The PDK used here is ASAP7 with modified .lib files: the timing, capacitance and power values were changed, while the .lef, .gds and wire RC files are unchanged. All results below are for the modified .lib, and differ from what the original PDK gives.

**config.mk**
```make
export PLATFORM = asap7
export DESIGN_NAME = corefifo_fwft_pipe
export DESIGN_NICKNAME = d
export VERILOG_FILES = /design/src/rtl/corefifo_fwft_pipe.sv
export SDC_FILE = /design/constraint.sdc
export NUM_CORES = 1
export LEC_CHECK = 0
export BUFFER_PORTS_ARGS = -buffer_cell BUFx2_ASAP7_75t_R
export CAP_MARGIN = 10
export CORE_ASPECT_RATIO = 0.8
export CORE_UTILIZATION = 56
export CORNER = TC
export CTS_CLUSTER_DIAMETER = 30
export CTS_CLUSTER_SIZE = 8
export DETAILED_ROUTE_END_ITERATION = 12
export GPL_TIMING_DRIVEN = 0
export PLACE_DENSITY = 0.78
export SYNTH_ARGS = -nofsm -noshare
export SYNTH_HDL_FRONTEND = slang
export SYNTH_SLANG_ARGS = --single-unit
export TC_NLDM_LIB_FILES = /design/modified/asap7sc7p5t_AO_RVT_TT_nldm_211120.lib /design/modified/asap7sc7p5t_INVBUF_RVT_TT_nldm_220122.lib /design/modified/asap7sc7p5t_OA_RVT_TT_nldm_211120.lib /design/modified/asap7sc7p5t_SIMPLE_RVT_TT_nldm_211120.lib /design/modified/asap7sc7p5t_SEQ_RVT_TT_nldm_220123.lib
```
**constraint.sdc**
```tcl
# times in ps, capacitances in fF
create_clock -name clk -period 420 [get_ports clk]
set_input_delay 21 -clock clk [delete_from_list [all_inputs] [get_ports clk]]
set_output_delay 21 -clock clk [all_outputs]
set_load 0.5 [all_outputs]
```
**src/rtl/corefifo_fwft_pipe.sv**
```systemverilog
// First-word-fall-through read stage for CoreFIFO. It supports a parametrised RAM read latency and prefetch depth.
// Optional sticky underrun flag and counter, enabled with the COREFIFO_FWFT_PIPE_ERR_EN macro.
module corefifo_fwft_pipe #(
    parameter int unsigned RWIDTH     = 8,
    parameter int unsigned RD_LATENCY = 1,
    parameter int unsigned PF_DEPTH   = 4,
    parameter int unsigned AE_THRESH  = 1,
    parameter int unsigned LVL_W      = 5
) (
    input  logic              clk,
    input  logic              rst,
    input  logic              fifo_empty,
    output logic              fifo_rd_en,
    input  logic [RWIDTH-1:0] fifo_dout,
    input  logic              rd_en,
    output logic [RWIDTH-1:0] dout,
    output logic              empty,
    output logic              aempty,
    output logic [LVL_W-1:0]  level,
    output logic              rd_err
);

    localparam int unsigned PW = (PF_DEPTH > 1) ? $clog2(PF_DEPTH) : 1;
    localparam int unsigned CW = LVL_W + 2;

    logic [RD_LATENCY-1:0] vld_sr;
    logic [RWIDTH-1:0]     mem [PF_DEPTH];
    logic [PW-1:0]         wptr;
    logic [PW-1:0]         rptr;
    logic [PW-1:0]         rptr_inc_c;
    logic [LVL_W-1:0]      level_nxt_c;
    logic [CW-1:0]         inflight_c;
    logic [CW-1:0]         credit_c;
    logic                  pop_c;
    logic                  cap_c;

    function automatic logic [PW-1:0] ptr_inc(input logic [PW-1:0] p);
        return (p == PW'(PF_DEPTH - 1)) ? '0 : p + PW'(1);
    endfunction

    // Credit rule: words held plus words in flight never exceed the buffer depth.
    always_comb begin
        pop_c       = rd_en && !empty;
        cap_c       = vld_sr[RD_LATENCY-1];
        inflight_c  = CW'($countones(vld_sr));
        credit_c    = CW'(level) + inflight_c - CW'(pop_c);
        fifo_rd_en  = rst && !fifo_empty && (credit_c < CW'(PF_DEPTH));
        rptr_inc_c  = ptr_inc(rptr);
        level_nxt_c = level;
        if (cap_c && !pop_c) begin
            level_nxt_c = level + LVL_W'(1);
        end else if (!cap_c && pop_c) begin
            level_nxt_c = level - LVL_W'(1);
        end
    end

    // In-flight valid pipeline: stage 0 is the read issued this cycle.
    always_ff @(posedge clk or negedge rst) begin
        if (!rst) begin
            vld_sr <= '0;
        end else begin
            vld_sr[0] <= fifo_rd_en;
            for (int i = 1; i < RD_LATENCY; i++) begin
                vld_sr[i] <= vld_sr[i-1];
            end
        end
    end

    always_ff @(posedge clk) begin
        if (cap_c) begin
            mem[wptr] <= fifo_dout;
        end
    end

    // Pointers, level/flags and the head register that presents dout.
    always_ff @(posedge clk or negedge rst) begin
        if (!rst) begin
            wptr   <= '0;
            rptr   <= '0;
            level  <= '0;
            empty  <= 1'b1;
            aempty <= 1'b1;
            dout   <= '0;
        end else begin
            if (cap_c) begin
                wptr <= ptr_inc(wptr);
            end
            if (pop_c) begin
                rptr <= rptr_inc_c;
            end
            level  <= level_nxt_c;
            empty  <= (level_nxt_c == '0);
            aempty <= (CW'(level_nxt_c) <= CW'(AE_THRESH));
            // Next head is the captured word when nothing else remains buffered.
            if (cap_c && ((level == '0) || (pop_c && (level == LVL_W'(1))))) begin
                dout <= fifo_dout;
            end else if (pop_c && (level > LVL_W'(1))) begin
                dout <= mem[rptr_inc_c];
            end
        end
    end

`ifdef COREFIFO_FWFT_PIPE_ERR_EN
    logic [7:0] urun_cnt;

    // Sticky underrun flag plus a saturating debug count of underrun attempts.
    always_ff @(posedge clk or negedge rst) begin
        if (!rst) begin
            rd_err   <= 1'b0;
            urun_cnt <= '0;
        end else if (rd_en && empty) begin
            rd_err <= 1'b1;
            if (urun_cnt != 8'hFF) begin
                urun_cnt <= urun_cnt + 8'd1;
            end
        end
    end
`else
    assign rd_err = 1'b0;
`endif

endmodule

```
**asap7_excerpts/config.mk**
```make
# From asap7/config.mk (excerpt)
# A value set with ?= is a default, which the design's own settings replace.
export DONT_USE_CELLS          = *x1p*_ASAP7* *xp*_ASAP7*
export DONT_USE_CELLS          += SDF* ICG*
export IO_PLACER_H             ?= M4
export IO_PLACER_V             ?= M5
export MIN_ROUTING_LAYER       ?= M2
export MIN_CLK_ROUTING_LAYER   ?= M4
export MAX_ROUTING_LAYER       ?= M7
```
**asap7_excerpts/tech.lef**
```lef
# From asap7/lef/asap7_tech_1x_201209.lef (excerpt)
LAYER M2
  TYPE ROUTING ;
  DIRECTION HORIZONTAL ;
  WIDTH 0.018 ;
  PITCH 0.045 0.036 ;
END M2
LAYER M3
  TYPE ROUTING ;
  DIRECTION VERTICAL ;
  PITCH 0.036 ;
  WIDTH 0.018 ;
END M3
LAYER M4
  TYPE ROUTING ;
  DIRECTION HORIZONTAL ;
  PITCH 0.048 ;
  WIDTH 0.024 ;
END M4
LAYER M5
  TYPE ROUTING ;
  DIRECTION VERTICAL ;
  PITCH 0.048 ;
  WIDTH 0.024 ;
END M5
LAYER M6
  TYPE ROUTING ;
  DIRECTION HORIZONTAL ;
  PITCH 0.064 ;
  WIDTH 0.032 ;
END M6
LAYER M7
  TYPE ROUTING ;
  DIRECTION VERTICAL ;
  PITCH 0.064 ;
  WIDTH 0.032 ;
  TYPE ROUTING ;
  DIRECTION VERTICAL ;
END M7
# From asap7/lef/asap7sc7p5t_28_R_1x_220121a.lef (excerpt)
SITE asap7sc7p5t
  CLASS CORE ;
  SIZE 0.054 BY 0.270 ;
END asap7sc7p5t
```
**asap7_excerpts/setRC.tcl**
```tcl
# From asap7/setRC.tcl (excerpt)
# kohm/um and fF/um, for estimates until the routed wires are extracted.
set_layer_rc -layer M2 -resistance 4.62311E-02 -capacitance 1.84542E-01
set_layer_rc -layer M3 -resistance 3.63251E-02 -capacitance 1.53955E-01
set_layer_rc -layer M4 -resistance 2.03083E-02 -capacitance 1.89434E-01
set_layer_rc -layer M5 -resistance 1.93005E-02 -capacitance 1.71593E-01
set_layer_rc -layer M6 -resistance 1.18619E-02 -capacitance 1.76146E-01
set_layer_rc -layer M7 -resistance 1.25311E-02 -capacitance 1.47030E-01
set_wire_rc -signal -resistance 3.23151E-02 -capacitance 1.73323E-01
set_wire_rc -clock -resistance 5.13971E-02 -capacitance 1.44549E-01
```
**asap7_excerpts/modified/cells.lib**
```liberty
/* modified .lib: these are not the original PDK's values */
/* An excerpt, not the whole library; the values are the modified ones that the flow read. It holds,
   for a selection of cell families, the type with the most instances after synthesis of run 1. It
   also covers part of the worst setup path after synthesis of run 1. Delay tables are given for
   some arcs of that path, cut to the rows and columns near its slews and loads. Where several
   tables fit an arc's edges, the slowest sets its delay; tables that set no delay on this path are
   left out. The other tables are samples, cut to their first index points. All files have the units
   and conditions of the first. Other cells, attributes and tables are omitted. */
/* /design/modified/asap7sc7p5t_AO_RVT_TT_nldm_211120.lib (modified) */
library (asap7sc7p5t_AO_RVT_TT_nldm_211120) {
  delay_model : table_lookup;
  capacitive_load_unit (1,ff);
  leakage_power_unit : "1pW";
  time_unit : "1ps";
  voltage_unit : "1V";
  nom_voltage : 0.7;
  lu_table_template (delay_template_7x7_x1) {
    variable_1 : input_net_transition;
    variable_2 : total_output_net_capacitance;
  }
  power_lut_template (power_template_7x7_x1) {
    variable_1 : input_transition_time;
    variable_2 : total_output_net_capacitance;
  }
  cell (AO21x1_ASAP7_75t_R) {
    area : 0.08748;
    leakage_power () {
      value : 104.346;
    }
    pin (Y) {
      direction : output;
      function : "(A1 * A2) + (B)";
      max_capacitance : 46.08;
      timing () {
        related_pin : "A1";
        timing_sense : positive_unate;
        timing_type : combinational;
        cell_rise (delay_template_7x7_x1) {
          index_1 ("5, 10");
          index_2 ("0.72, 1.44");
          values ( \
            "22.8868, 27.3788", \
            "24.4075, 28.8974" \
          );
        }
      }
      internal_power () {
        related_pin : "B";
        when : "(!A1 * !A2)";
        rise_power (power_template_7x7_x1) {
          index_1 ("5, 10, 20");
          index_2 ("0.72, 1.44, 2.88");
          values ( \
            "0.138469, 0.144023, 0.14857", \
            "0.132769, 0.13801, 0.142724", \
            "0.127185, 0.131602, 0.137551" \
          );
        }
      }
    }
    pin (A1) {
      direction : input;
      capacitance : 0.522663;
    }
    pin (A2) {
      direction : input;
      capacitance : 0.535819;
    }
    pin (B) {
      direction : input;
      capacitance : 0.536493;
    }
  }
}
/* /design/modified/asap7sc7p5t_INVBUF_RVT_TT_nldm_220122.lib (modified) */
library (asap7sc7p5t_INVBUF_RVT_TT_nldm_211120) {
  lu_table_template (delay_template_7x7_x1) {
    variable_1 : input_net_transition;
    variable_2 : total_output_net_capacitance;
  }
  cell (BUFx2_ASAP7_75t_R) {
    area : 0.0729;
    leakage_power () {
      value : 70.9415;
    }
    pin (Y) {
      direction : output;
      function : "A";
      max_capacitance : 92.16;
      timing () {
        related_pin : "A";
        timing_sense : positive_unate;
        timing_type : combinational;
        cell_rise (delay_template_7x7_x1) {
          index_1 ("5, 10, 20");
          index_2 ("1.44, 2.88, 5.76");
          values ( \
            "29.3079, 35.0459, 45.386", \
            "32.3843, 38.0018, 48.5313", \
            "37.9752, 43.6307, 53.925" \
          );
        }
      }
    }
    pin (A) {
      direction : input;
      capacitance : 0.560993;
    }
  }
  cell (INVx1_ASAP7_75t_R) {
    area : 0.04374;
    leakage_power () {
      value : 21.9983;
    }
    pin (Y) {
      direction : output;
      function : "!A";
      max_capacitance : 46.08;
      timing () {
        related_pin : "A";
        timing_sense : negative_unate;
        timing_type : combinational;
        cell_rise (delay_template_7x7_x1) {
          index_1 ("5, 10");
          index_2 ("0.72, 1.44, 2.88");
          values ( \
            "12.2947, 17.5174, 27.7244", \
            "15.4849, 20.6763, 30.817" \
          );
        }
      }
    }
    pin (A) {
      direction : input;
      capacitance : 0.533138;
    }
  }
}
/* /design/modified/asap7sc7p5t_OA_RVT_TT_nldm_211120.lib (modified) */
library (asap7sc7p5t_OA_RVT_TT_nldm_211120) {
  lu_table_template (delay_template_7x7_x1) {
    variable_1 : input_net_transition;
    variable_2 : total_output_net_capacitance;
  }
  cell (OA21x2_ASAP7_75t_R) {
    area : 0.10206;
    leakage_power () {
      value : 154.705;
    }
    pin (Y) {
      direction : output;
      function : "(A1 * B) + (A2 * B)";
      max_capacitance : 92.16;
      timing () {
        related_pin : "A1";
        timing_sense : positive_unate;
        timing_type : combinational;
        cell_rise (delay_template_7x7_x1) {
          index_1 ("5, 10, 20");
          index_2 ("1.44, 2.88, 5.76");
          values ( \
            "22.297, 26.1955, 32.9619", \
            "23.9047, 27.8005, 34.5585", \
            "27.404, 31.2406, 38.0105" \
          );
        }
      }
    }
    pin (A1) {
      direction : input;
      capacitance : 0.432654;
    }
    pin (A2) {
      direction : input;
      capacitance : 0.456215;
    }
    pin (B) {
      direction : input;
      capacitance : 0.44667;
    }
  }
}
/* /design/modified/asap7sc7p5t_SIMPLE_RVT_TT_nldm_211120.lib (modified) */
library (asap7sc7p5t_SIMPLE_RVT_TT_nldm_211120) {
  lu_table_template (delay_template_7x7_x1) {
    variable_1 : input_net_transition;
    variable_2 : total_output_net_capacitance;
  }
  power_lut_template (power_template_7x7_x1) {
    variable_1 : input_transition_time;
    variable_2 : total_output_net_capacitance;
  }
  cell (AND2x2_ASAP7_75t_R) {
    area : 0.08748;
    pin (Y) {
      direction : output;
      function : "(A * B)";
      max_capacitance : 92.16;
      timing () {
        related_pin : "B";
        timing_sense : positive_unate;
        timing_type : combinational;
        cell_rise (delay_template_7x7_x1) {
          index_1 ("40, 80, 160");
          index_2 ("1.44, 2.88, 5.76");
          values ( \
            "42.9028, 48.2923, 57.6437", \
            "52.8102, 58.2583, 67.6813", \
            "65.835, 71.5828, 81.0671" \
          );
        }
      }
    }
    pin (A) {
      direction : input;
      capacitance : 0.376994;
    }
    pin (B) {
      direction : input;
      capacitance : 0.410531;
    }
  }
  cell (AND3x1_ASAP7_75t_R) {
    area : 0.08748;
    leakage_power () {
      value : 85.646;
    }
    pin (Y) {
      direction : output;
      function : "(A * B * C)";
      max_capacitance : 46.08;
      timing () {
        related_pin : "B";
        timing_sense : positive_unate;
        timing_type : combinational;
        cell_rise (delay_template_7x7_x1) {
          index_1 ("10, 20, 40");
          index_2 ("0.72, 1.44, 2.88");
          values ( \
            "35.4271, 40.9236, 50.4089", \
            "38.752, 44.217, 53.689", \
            "44.476, 50.1283, 59.7446" \
          );
        }
      }
    }
    pin (A) {
      direction : input;
      capacitance : 0.460009;
    }
    pin (B) {
      direction : input;
      capacitance : 0.431352;
    }
    pin (C) {
      direction : input;
      capacitance : 0.430786;
    }
  }
  cell (NAND2x1_ASAP7_75t_R) {
    area : 0.08748;
    leakage_power () {
      value : 40.1436;
    }
    pin (Y) {
      direction : output;
      function : "(!A) + (!B)";
      max_capacitance : 46.08;
      timing () {
        related_pin : "A";
        timing_sense : negative_unate;
        timing_type : combinational;
        cell_rise (delay_template_7x7_x1) {
          index_1 ("5, 10, 20");
          index_2 ("0.72, 1.44, 2.88");
          values ( \
            "13.3865, 17.2103, 24.6684", \
            "15.5993, 19.5487, 26.9819", \
            "20.3184, 24.1933, 31.7186" \
          );
        }
      }
      internal_power () {
        related_pin : "B";
        rise_power (power_template_7x7_x1) {
          index_1 ("5, 10, 20");
          index_2 ("0.72, 1.44, 2.88");
          values ( \
            "0.286965, 0.29838, 0.307625", \
            "0.275675, 0.284619, 0.294964", \
            "0.264507, 0.271312, 0.28162" \
          );
        }
      }
    }
    pin (A) {
      direction : input;
      capacitance : 1.0793;
    }
    pin (B) {
      direction : input;
      capacitance : 1.07946;
    }
  }
  cell (NOR2x1_ASAP7_75t_R) {
    area : 0.08748;
    leakage_power () {
      value : 58.2646;
    }
    pin (Y) {
      direction : output;
      function : "(!A * !B)";
      max_capacitance : 46.08;
      timing () {
        related_pin : "A";
        timing_sense : negative_unate;
        timing_type : combinational;
        cell_rise (delay_template_7x7_x1) {
          index_1 ("5, 10");
          index_2 ("0.72, 1.44, 2.88");
          values ( \
            "16.808, 21.8891, 31.8988", \
            "19.5311, 24.6522, 34.7139" \
          );
        }
      }
    }
    pin (A) {
      direction : input;
      capacitance : 0.851156;
    }
    pin (B) {
      direction : input;
      capacitance : 0.864603;
    }
  }
  cell (OR5x1_ASAP7_75t_R) {
    area : 0.11664;
    leakage_power () {
      value : 53.0072;
    }
    pin (Y) {
      direction : output;
      function : "(A) + (B) + (C) + (D) + (E)";
      max_capacitance : 46.08;
      timing () {
        related_pin : "A";
        timing_sense : positive_unate;
        timing_type : combinational;
        cell_rise (delay_template_7x7_x1) {
          index_1 ("5, 10, 20");
          index_2 ("0.72, 1.44");
          values ( \
            "33.7443, 40.3471", \
            "37.2767, 43.8274", \
            "44.0283, 50.53" \
          );
        }
      }
    }
    pin (A) {
      direction : input;
      capacitance : 0.552827;
    }
    pin (B) {
      direction : input;
      capacitance : 0.502544;
    }
    pin (C) {
      direction : input;
      capacitance : 0.500766;
    }
    pin (D) {
      direction : input;
      capacitance : 0.501441;
    }
    pin (E) {
      direction : input;
      capacitance : 0.54136;
    }
  }
  cell (TIEHIx1_ASAP7_75t_R) {
    area : 0.04374;
    leakage_power () {
      value : 0.394575;
    }
    pin (H) {
      direction : output;
      function : "1";
    }
  }
  cell (XNOR2x2_ASAP7_75t_R) {
    area : 0.16038;
    leakage_power () {
      value : 189.23;
    }
    pin (Y) {
      direction : output;
      function : "(A * B) + (!A * !B)";
      max_capacitance : 92.16;
      timing () {
        related_pin : "B";
        timing_sense : negative_unate;
        timing_type : combinational;
        when : "!A";
        cell_rise (delay_template_7x7_x1) {
          index_1 ("10, 20, 40, 80");
          index_2 ("1.44, 2.88");
          values ( \
            "59.7722, 66.3658", \
            "65.7716, 72.4151", \
            "75.7147, 82.3521", \
            "89.4573, 96.1096" \
          );
        }
        cell_fall (delay_template_7x7_x1) {
          index_1 ("20, 40, 80");
          index_2 ("1.44, 2.88");
          values ( \
            "76.8588, 84.1848", \
            "84.7452, 92.0616", \
            "96.0601, 103.324" \
          );
        }
      }
    }
    pin (A) {
      direction : input;
      capacitance : 0.748944;
    }
    pin (B) {
      direction : input;
      capacitance : 0.724068;
    }
  }
}
/* /design/modified/asap7sc7p5t_SEQ_RVT_TT_nldm_220123.lib (modified) */
library (asap7sc7p5t_SEQ_RVT_TT_nldm_220123) {
  lu_table_template (delay_template_7x7) {
    variable_1 : input_net_transition;
    variable_2 : total_output_net_capacitance;
  }
  power_lut_template (passive_power_template_7x1) {
    variable_1 : input_transition_time;
  }
  cell (DFFASRHQNx1_ASAP7_75t_R) {
    area : 0.37908;
    pin (QN) {
      direction : output;
      function : "IQN";
      max_capacitance : 46.08;
      timing () {
        related_pin : "CLK";
        timing_sense : non_unate;
        timing_type : rising_edge;
        cell_rise (delay_template_7x7) {
          index_1 ("5, 10, 20");
          index_2 ("2.88, 5.76");
          values ( \
            "100.752, 122.618", \
            "103.432, 125.3", \
            "108.646, 130.505" \
          );
        }
      }
    }
    pin (CLK) {
      direction : input;
      capacitance : 0.486044;
    }
    pin (D) {
      direction : input;
      capacitance : 0.589763;
    }
    pin (RESETN) {
      direction : input;
      capacitance : 0.776779;
    }
    pin (SETN) {
      direction : input;
      capacitance : 1.13342;
    }
    ff (IQN,IQNN) {
      clear : "!SETN";
      clocked_on : "CLK";
      next_state : "!D";
      preset : "!RESETN";
    }
  }
  cell (DFFHQNx1_ASAP7_75t_R) {
    area : 0.2916;
    leakage_power () {
      value : 126.355;
    }
    pin (QN) {
      direction : output;
      function : "IQN";
      max_capacitance : 46.08;
    }
    pin (CLK) {
      direction : input;
      capacitance : 0.498473;
      internal_power () {
        when : "(!D * !QN)";
        fall_power (passive_power_template_7x1) {
          index_1 ("5, 10");
          values ( \
            "0.545145, 0.541885" \
          );
        }
      }
    }
    pin (D) {
      direction : input;
      capacitance : 0.586763;
    }
    ff (IQN,IQNN) {
      clocked_on : "CLK";
      next_state : "!D";
    }
  }
}
```
Results with the modified .lib:
# Use of the excerpt's cells after synthesis of run 1
synth_cells_by_type:
  columns: ["lib_cell", "count", "area_um2"]
  rows:
  - ["NAND2x1", 36, 3.149]
  - ["INVx1", 35, 1.531]
  - ["DFFHQNx1", 32, 9.331]
  - ["AO21x1", 28, 2.449]
  - ["OA21x2", 24, 2.449]
  - ["DFFASRHQNx1", 20, 7.582]
  - ["NOR2x1", 16, 1.400]
  - ["XNOR2x2", 8, 1.283]
  - ["OR5x1", 8, 0.933]
  - ["AND3x1", 8, 0.700]
  - ["BUFx2", 6, 0.437]
  - ["AND2x2", 5, 0.437]
  - ["TIEHIx1", 1, 0.044]
  - ["other types (17)", 53, 7.582]
  - ["total", 280, 39.308]

# Worst setup path after synthesis of run 1, arc by arc
# No wires, ideal clock.
synth_launch:
  path_kind: "reg-to-reg"
  launch_clk_at_ps: 0.0
synth_path_arcs:
  columns: ["lib_cell", "pins", "edges", "in_slew_ps", "output_load_fF", "cell_delay_ps"]
  rows:
  - ["DFFASRHQNx1", "CLK to QN", "rise to rise", 0.0, 3.51, 102.9]
  - ["AND2x2", "B to Y", "rise to rise", 69.1, 2.79, 55.2]
  - ["XNOR2x2", "B to Y", "rise to fall", 28.0, 0.64, 76.0]
  - ["XNOR2x2", "B to Y", "fall to rise", 21.7, 0.96, 64.4]
  - ["AND3x1", "B to Y", "rise to rise", 21.4, 0.59, 38.2]
synth_path_end:
  arrival_time_ps: 336.6
  t_required_ps: 379.1
  setup_slack_ps: 42.5

Results with the modified .lib:
==> results.cfg, run 1 <==
[min_path]
min_path_type = in -> reg
min_from = rd_en
worstHoldEndpoint = rptr[0]
timing.hold.worst_path_depth = 3

[sta]
timing_worst_slew_pin_value_ps = 155
final_min_period_over_clock_period_pct = 119
post-route-min-period_ps = 500
rsz0062_at_grt = yes
finalHoldViolCount = 0
timing.final.max_slew_violations = 0
achievable_frequency_mhz = 2000
setup_slack_ps = -80.0
final-setup-viol-count = 11
slew-limit-headroom_pct = 51.6
final.setup_skew_ps = 11.8

[pwr]
peakVddDrop_mv = 3.89
internal_power_mw = 0.505
powerDensity_nw_per_um2 = 15000
seq_power_share_pct = 37.5
sw_frac_of_total_pct = 30.6
power_frac_comb_pct = 53.0
leakage_nw = 27.5
netSwitchingPower_mw = 0.223
p_clk_share_pct = 9.4

[cts]
tritoncts_clock_tree = done
htree_num_levels = 2
worst_skew_pair_later_pin_latency_ps = 107
cts_buffer_count = 5
clk_path_buf_depth = 2
clk_transition_reported_paths_ps = 84
numClockSinks = 52
cts_root_buf = BUFx2

[critical_path]
worstSetupStartpointType = register
critPathArrivalTime_ps = 479
path_max_fanout = 5
worstSetupPathType = reg -> out
reg_to_reg_setup_timing_slack_ps = -7
worst_r2r_end = mem[2][7]
timing.reg2reg.worst_path_depth = 7
end_kind = output pin
rr_startpoint = cap_c
cp.required_ps = 399

[yosys]
syn_avg_cell_area_um2 = 0.140
ys_seq_elements = 52
yosysWarningCount = 1
netlist_instances = 280
total_standard_cell_area_after_synthesis_um2 = 39.3
synthDistinctLibCells = 30
post-synth-top-area-cell = DFFHQNx1
synth_seq_area_share_pct = 43.0
synth-async-reset-ratio_pct = 38.5
synth.top_cell.area_share_pct = 23.7
yosys_most_used_dff = DFFHQNx1
netlist_top_cells_area = DFFHQNx1 24%, DFFASRHQNx1 19%, NAND2x1 8.0%, AO21x1 6.2%, OA21x2 6.2%

[final_layout]
final.fill_count = 359
num_antenna_cells = 0
multi_input_comb_area_um2 = 18.4
most_common_cell_after_layout_fill_and_taps_aside = BUFx2
flip_flop_and_latch_area_um2 = 16.9
finish.net_count = 390
area_growth_pct = 23.1
fin_area_um2 = 48.4
ratio_of_cells_with_drive_above_1_in_the_final_layout_pct = 44.9
layout.cells.most_common_list = 66 x BUFx2, 36 x INVx1, 34 x NAND2x1

[grt]
grt_overflow_total = 0
grt.total_usage_pct = 8.54
m4_usage_pct = 2.75
global_route_wire_length_before_repair_um = 1160
grt.m2_usage_pct = 23.0
grt_start_max_net_pins = 21
first_global_vias = 2430
global_route.peak_usage_layer = M2
grt.m3_usage_pct = 14.6

[place]
place_ws_ps = 26.1
dpl_cell_area_um2 = 43.7
rd_place_congestion = 0.547
io_buffer_count = 27
detailedPlacementHpwl_um = 483

[run]
max_cap_viol_count = 0

[route]
detailed_route_via_count = 2798
number_of_nets_with_antenna_violations_after_detailed_routing = 0
drt_first_iter_violations = 55
detail_route.first_pass.iterations = 4
m3RoutedLength_um = 323
routedLengthm2_um = 298
wl_m4_um = 102
route.detailed.wl_per_inst_um = 1.71
drt-vias-per-instance = 6.46
detail_route.wirelength_um = 739
remaining_drc_errors = 0

[die]
initial_utilization_pct = 58.1
design.core.area_um2 = 67.7
fp.dieH_um = 9.49
io_pins = 29
die-area_um2 = 108
die_w_um = 11.4
rows = 27

[status]
violations_in_the_final_reports = negative setup slack
outcome = complete, but fails checks
layer usage:
metal,part of all wire [%],up-vias
M7,0,-
M6,0,0
M5,2.0,0
M4,14,24
M3,44,172
M2,40,1490
M1,-,1112
cells by family after synthesis:
group / after synthesis / synth area share, %
AOI/OAI and AO/OA: 83 / 24.1
and+or+nand+nor: 79 / 18.4
buffers and inverters: 55 / 10.5
DFF: 52 / 43.0
xor gates and xnor gates: 9 / 3.67
other: 2 / 0.223
power by group through the flow:
| stage | clock network (mW) | logic (mW) | registers, mW |
|---|---|---|---|
| after global routing | 0.0738 | 0.402 | 0.277 |
| after global placement | 0 | 0.351 | 0.281 |
| final | 0.0687 | 0.386 | 0.273 |
| after floorplan | 0 | 0.296 | 0.276 |
| after CTS | 0.0694 | 0.371 | 0.272 |
| after detailed placement | 0 | 0.354 | 0.281 |
how the worst max path moves through the flow:
stage / startpoint / cells past startpoint / end / slack, ps
2_1_floorplan: empty / 4 / empty / 43
3_3_place_gp: empty / 4 / empty / 28
3_5_place_dp: empty / 4 / empty / 26
4_1_cts: empty / 5 / fifo_rd_en / -77
5_1_grt: cap_c / 6 / fifo_rd_en / -99
6_report: cap_c / 6 / fifo_rd_en / -80
repair_timing:
item,CTS,global route
setup endpoints to repair,1,24
hold buffers,29,2
setup buffers,3,13
pin swaps,2,6
gates resized for setup,2,10
endpoints found under the hold margin,53,2
metrics by stage:
step,power [mW],hold WS [ps],cells,util (%),setup TNS (ps)
3_3_place_gp,0.632,43.9,380,64.5,0
3_5_place_dp,0.635,44.5,380,64.5,0
4_1_cts,0.712,0.278,420,68.9,-128
2_1_floorplan,0.572,-20.3,299,-,0
5_1_grt,0.753,2.17,433,71.5,-275
6_report,0.727,9.93,433,71.5,-118
worst max-delay path: stages (launching register included):
cell and delay [ps]:
DFFASRHQNx1 116, BUFx6f 46, AND5x1 71, AOI21x1 28, AO21x1 41, AND3x1 33, BUFx3 36
cell type report:
type | count | area share [%]
buffer | 15 | 4.76
clock buffer | 5 | 0.753
clock inverter | 3 | 0.422
inverter | 38 | 3.59
multi-input combinational | 171 | 38.1
sequential | 52 | 35.0
tap | 54 | 3.25
tie | 21 | 1.90
timing repair buffer | 74 | 12.3
flip-flops by register name, summed over array words and instances (netlist names):
signal	count
aempty	1
wptr	2
cap_c	1
level	5
rptr	2
empty	1
mem	32
dout	8
synthesized netlist by cell type, drive strengths merged, types with 2 or more instances:
cell type and instances:
INV 38, NAND2 36, DFFHQN 32, AO21 29, OA21 24, DFFASRHQN 20, BUF 17, OA211 17
NOR2 16, AND3 8, OA31 8, OR5 8, XNOR2 8, AND2 5, AND5 3, AOI21 2
OR3 2
Power figures use the tool's default switching activity.
==> run 2, diff against run 1 <==
- MAX_ROUTING_LAYER: not set -> M5
Results with the modified .lib:
==> run 2 against run 1 <==
Effect of this change:
- the run still ends with negative setup slack unresolved
- wire length is 0.68% higher
- utilization stayed put
- setup slack better by 1.0 ps
- clock skew is 0.65 ps lower
- sequential share of layout area stayed put
- first-iteration DRC count is 11% lower
- fmax is 0.20% higher
- critical path depth stayed put
==> results.cfg, run 2 (synthesis gave the netlist of run 1 again) <==
[cts]
tritoncts_clock_tree = done
numClockSinks = 52
cts_buffer_count = 5
cts_root_buf = BUFx2
clk_transition_reported_paths_ps = 82
worst_skew_pair_later_pin_latency_ps = 107
clk_path_buf_depth = 2
htree_num_levels = 2

[final_layout]
most_common_cell_after_layout_fill_and_taps_aside = BUFx2
layoutNonFillerInstCount = 433
regMostFlops = mem
number_of_flip_flops_under_the_largest_register_name = 32
num_antenna_cells = 0
biggest_registers_after_layout = mem (32), dout (8), level (5)
multi_input_comb_area_um2 = 18.4
flip_flop_and_latch_area_um2 = 16.9
fin_area_um2 = 48.4
postLayoutCoreUtil_pct = 71.5
layout.cells.most_common_list = 66 x BUFx2, 36 x INVx1, 34 x NAND2x1
ratio_of_cells_with_drive_above_1_in_the_final_layout_pct = 44.9
area_growth_pct = 23.1
finish.net_count = 390
final.fill_count = 359

[pwr]
design_power_total_mw = 0.728
powerDensity_nw_per_um2 = 15000
peakVddDrop_mv = 3.89
leakage_nw = 27.5

[die]
io_pins = 29
initial_utilization_pct = 58.1
die_w_um = 11.4
fp.dieH_um = 9.49
rows = 27
design.core.area_um2 = 67.7
die-area_um2 = 108

[route]
detailed_route_via_count = 2765
remaining_drc_errors = 0
route.detailed.wl_per_inst_um = 1.72
detail_route.wirelength_um = 744
drt-vias-per-instance = 6.39
drt_first_iter_violations = 49
detail_route.first_pass.iterations = 4
number_of_nets_with_antenna_violations_after_detailed_routing = 0

[grt]
grt_overflow_total = 0
grt.total_usage_pct = 11.1
grt_start_max_net_pins = 21
first_global_vias = 2414
global_route_wire_length_before_repair_um = 1160

[run]
max_cap_viol_count = 0

[critical_path]
cp.required_ps = 399
worst_setup_path_startpoint = cap_c
path_max_fanout = 5
worstSetupStartpointType = register
worstSetupPathType = reg -> out
timing.reg2reg.worst_path_depth = 7
critPathArrivalTime_ps = 478
rr_startpoint = cap_c
worst_r2r_end = mem[2][7]
endpoint = fifo_rd_en
end_kind = output pin
reg_to_reg_setup_timing_slack_ps = -8

[min_path]
min_from = rd_en
min_path_type = in -> reg

[sta]
rsz0062_at_grt = yes
finalHoldViolCount = 0
timing_worst_slew_pin_value_ps = 158
final-setup-viol-count = 11
slew-limit-headroom_pct = 50.6
final.setup_skew_ps = 11.1
timing.final.max_slew_violations = 0
post-route-min-period_ps = 499
final_min_period_over_clock_period_pct = 119
achievable_frequency_mhz = 2000
worst_hold_slack_ps = 11.0
setup_slack_ps = -79.0

[place]
rd_place_congestion = 0.585
detailedPlacementHpwl_um = 483
dpl_cell_area_um2 = 43.7
io_buffer_count = 27
placed_cells_incl_taps = 380

[status]
outcome = complete, but fails checks
violations_in_the_final_reports = negative setup slack
[run 2: area by class of cell]
| type | instances | area share, % |
|---|---|---|
| flip-flops and latches | 52 | 35.0 |
| tie cells | 21 | 1.90 |
| clock inverters | 3 | 0.422 |
| plain buffers | 15 | 4.76 |
| clock buffers | 5 | 0.753 |
| inverters | 38 | 3.59 |
| multi-input cells | 171 | 38.1 |
| well taps | 54 | 3.25 |
| repair buffers | 74 | 12.3 |
[run 2: stage by stage]
stage                     setup TNS, ps  setup WS (ps)
after floorplan                       0           42.5
after global placement                0           28.1
after detailed placement              0           26.0
after CTS                          -129          -76.6
after global routing               -274          -98.9
final                              -108          -79.0
[run 2: timing repair]
action | 4_1_cts | 5_1_grt
pin swaps | 2 | 6
endpoints found under the setup margin | 1 | 24
hold endpoints to repair | 53 | 2
hold buffers | 29 | 2
gates resized for setup | 2 | 10
setup buffers | 3 | 13
[run 2: critical path, cell delays in order (launching register included)]
cell	delay [ps]
DFFASRHQNx1	116
BUFx6f	46
AND5x1	72
AOI21x1	28
AO21x1	41
AND3x1	33
BUFx3	35
[run 2: layer usage]
metal  global-route usage (%)  routed length [um]  vias up
M7                          -                   0        -
M6                          -                   0        0
M5                       1.67                  12        0
M4                       2.90                  95       18
M3                       14.7                 327      158
M2                       22.6                 308     1477
M1                          -                   -     1112
[run 2: how the worst min path moves through the flow]
stage	endpoint	slack, ps	cells after the start
floorplan	aempty	-20	0
global placement	cap_c	44	1
detailed placement	rptr[0]	44	1
CTS	mem[3][2]	0.3	4
global route	rptr[0]	3	3
finish	rptr[0]	11	3
[run 2: report_power, final]
group / switching, mW / total [mW] / internal (mW)
combinational: 0.131 / 0.386 / 0.255
clock: 0.0484 / 0.0691 / 0.0207
sequential: 0.0446 / 0.273 / 0.229
==> run 3, diff against run 2 <==
- GPL_TIMING_DRIVEN: 0 -> not set
Results with the modified .lib:
==> run 3 against run 2 <==
Effect of this change:
- the run still ends with negative setup slack unresolved
- clock power shrank 2%
- combinational power is essentially flat
- via count shrank 2.1%
- setup slack gained 9.7 ps
- non-clock buffer count shrank 15
- clock skew grew 0.93 ps
- register-to-register slack gained 12 ps
- largest power group unchanged
- highest routed layer unchanged
==> results.cfg, run 3 (synthesis gave the netlist of run 1 again) <==
[status]
outcome = complete, but fails checks
violations_in_the_final_reports = negative setup slack

[place]
dpl_cell_area_um2 = 42.1
rd_place_congestion = 0.600
detailedPlacementHpwl_um = 451
placed_cells_incl_taps = 370
place_ws_ps = 13.0
io_buffer_count = 27

[final_layout]
layoutNonFillerInstCount = 418
postLayoutCoreUtil_pct = 67.7
regMostFlops = mem
ratio_of_cells_with_drive_above_1_in_the_final_layout_pct = 41.8
biggest_registers_after_layout = mem (32), dout (8), level (5)
final.fill_count = 350
multi_input_comb_area_um2 = 18.3
fin_area_um2 = 45.9
most_common_cell_after_layout_fill_and_taps_aside = BUFx2
area_growth_pct = 16.7
num_antenna_cells = 0
layout.cells.most_common_list = 61 x BUFx2, 36 x INVx1, 35 x NAND2x1
finish.net_count = 375
number_of_flip_flops_under_the_largest_register_name = 32
flip_flop_and_latch_area_um2 = 16.9

[die]
initial_utilization_pct = 58.1
io_pins = 29
rows = 27
die-area_um2 = 108
fp.dieH_um = 9.49
die_w_um = 11.4
design.core.area_um2 = 67.7

[route]
number_of_nets_with_antenna_violations_after_detailed_routing = 0
detailed_route_via_count = 2707
remaining_drc_errors = 0
detail_route.first_pass.iterations = 4
drt_first_iter_violations = 40
drt-vias-per-instance = 6.48
route.detailed.wl_per_inst_um = 1.63
m3RoutedLength_um = 312
detail_route.wirelength_um = 682
wl_m4_um = 76
routedLengthm2_um = 282

[sta]
finalHoldViolCount = 0
timing.final.max_slew_violations = 0
slew-limit-headroom_pct = 57.2
rsz0062_at_grt = yes
post-route-min-period_ps = 489
setup_slack_ps = -69.4
final-setup-viol-count = 1
timing_worst_slew_pin_value_ps = 137
worst_hold_slack_ps = 9.44
achievable_frequency_mhz = 2040
totalNegativeSetupSlack_ps = -69.4
final.setup_skew_ps = 12.1
final_min_period_over_clock_period_pct = 117

[cts]
numClockSinks = 52
clk_path_buf_depth = 2
cts_buffer_count = 5
cts_root_buf = BUFx2
worst_skew_pair_later_pin_latency_ps = 106
clk_transition_reported_paths_ps = 76
htree_num_levels = 2
tritoncts_clock_tree = done

[min_path]
min_path_type = in -> async

[pwr]
powerDensity_nw_per_um2 = 15700
leakage_nw = 23.8
design_power_total_mw = 0.721
peakVddDrop_mv = 4.46

[critical_path]
critPathArrivalTime_ps = 468
worstSetupStartpointType = register
path_max_fanout = 5
timing.reg2reg.worst_path_depth = 5
rr_startpoint = empty
reg_to_reg_setup_timing_slack_ps = 4
worstSetupPathType = reg -> out
cp.required_ps = 399
end_kind = output pin
worst_r2r_end = empty

[grt]
grt.total_usage_pct = 10.3
grt_overflow_total = 0
grt_start_max_net_pins = 33
global_route_wire_length_before_repair_um = 1090
first_global_vias = 2390

[run]
max_cap_viol_count = 0
## run 3: how the worst max path moves through the flow
| stage | start | endpoint | slack (ps) | depth (start not counted) |
|---|---|---|---|---|
| 2_1_floorplan | empty | empty | 43 | 4 |
| 3_3_place_gp | cap_c | mem[1][6] | 18 | 4 |
| 3_5_place_dp | cap_c | mem[1][6] | 13 | 4 |
| 4_1_cts | level[0] | fifo_rd_en | -70 | 5 |
| 5_1_grt | level[0] | fifo_rd_en | -88 | 5 |
| 6_report | level[0] | fifo_rd_en | -69 | 5 |
## run 3: routing by layer
layer,share of wire [%],GRT usage [%]
M7,0,-
M6,0,-
M4,11,2.75
M2,41,20.1
M5,1.8,1.27
M3,46,14.6
## run 3: critical path, cell delays in order, from the launching register on
cell and delay, ps:
DFFASRHQNx1 136, AND3x1 52, AND5x1 68, AO21x1 30, AND3x1 42, BUFx3 36
## run 3: layout make-up
type                            instances  area share [%]
Multi-Input combinational cell        171            40.0
Timing Repair Buffer                   74            12.7
Clock buffer                            5           0.795
Inverter                               38            3.78
Tap cell                               54            3.43
Tie cell                               21            2.00
Sequential cell                        52            36.9
Clock inverter                          3           0.445
## run 3: what timing repair did
item,in CTS,in global routing
endpoints found under the hold margin,53,0
setup endpoints to repair,1,11
hold buffers,30,0
resized for setup,4,1
pin swaps,3,5
setup buffers,10,2
## run 3: power breakdown
part | leakage (nW) | internal (mW) | switching, mW
Sequential | 5.80 | 0.229 | 0.0405
Combinational | 17.7 | 0.250 | 0.134
Clock | 0.265 | 0.0207 | 0.0473
Total | 23.8 | 0.500 | 0.221
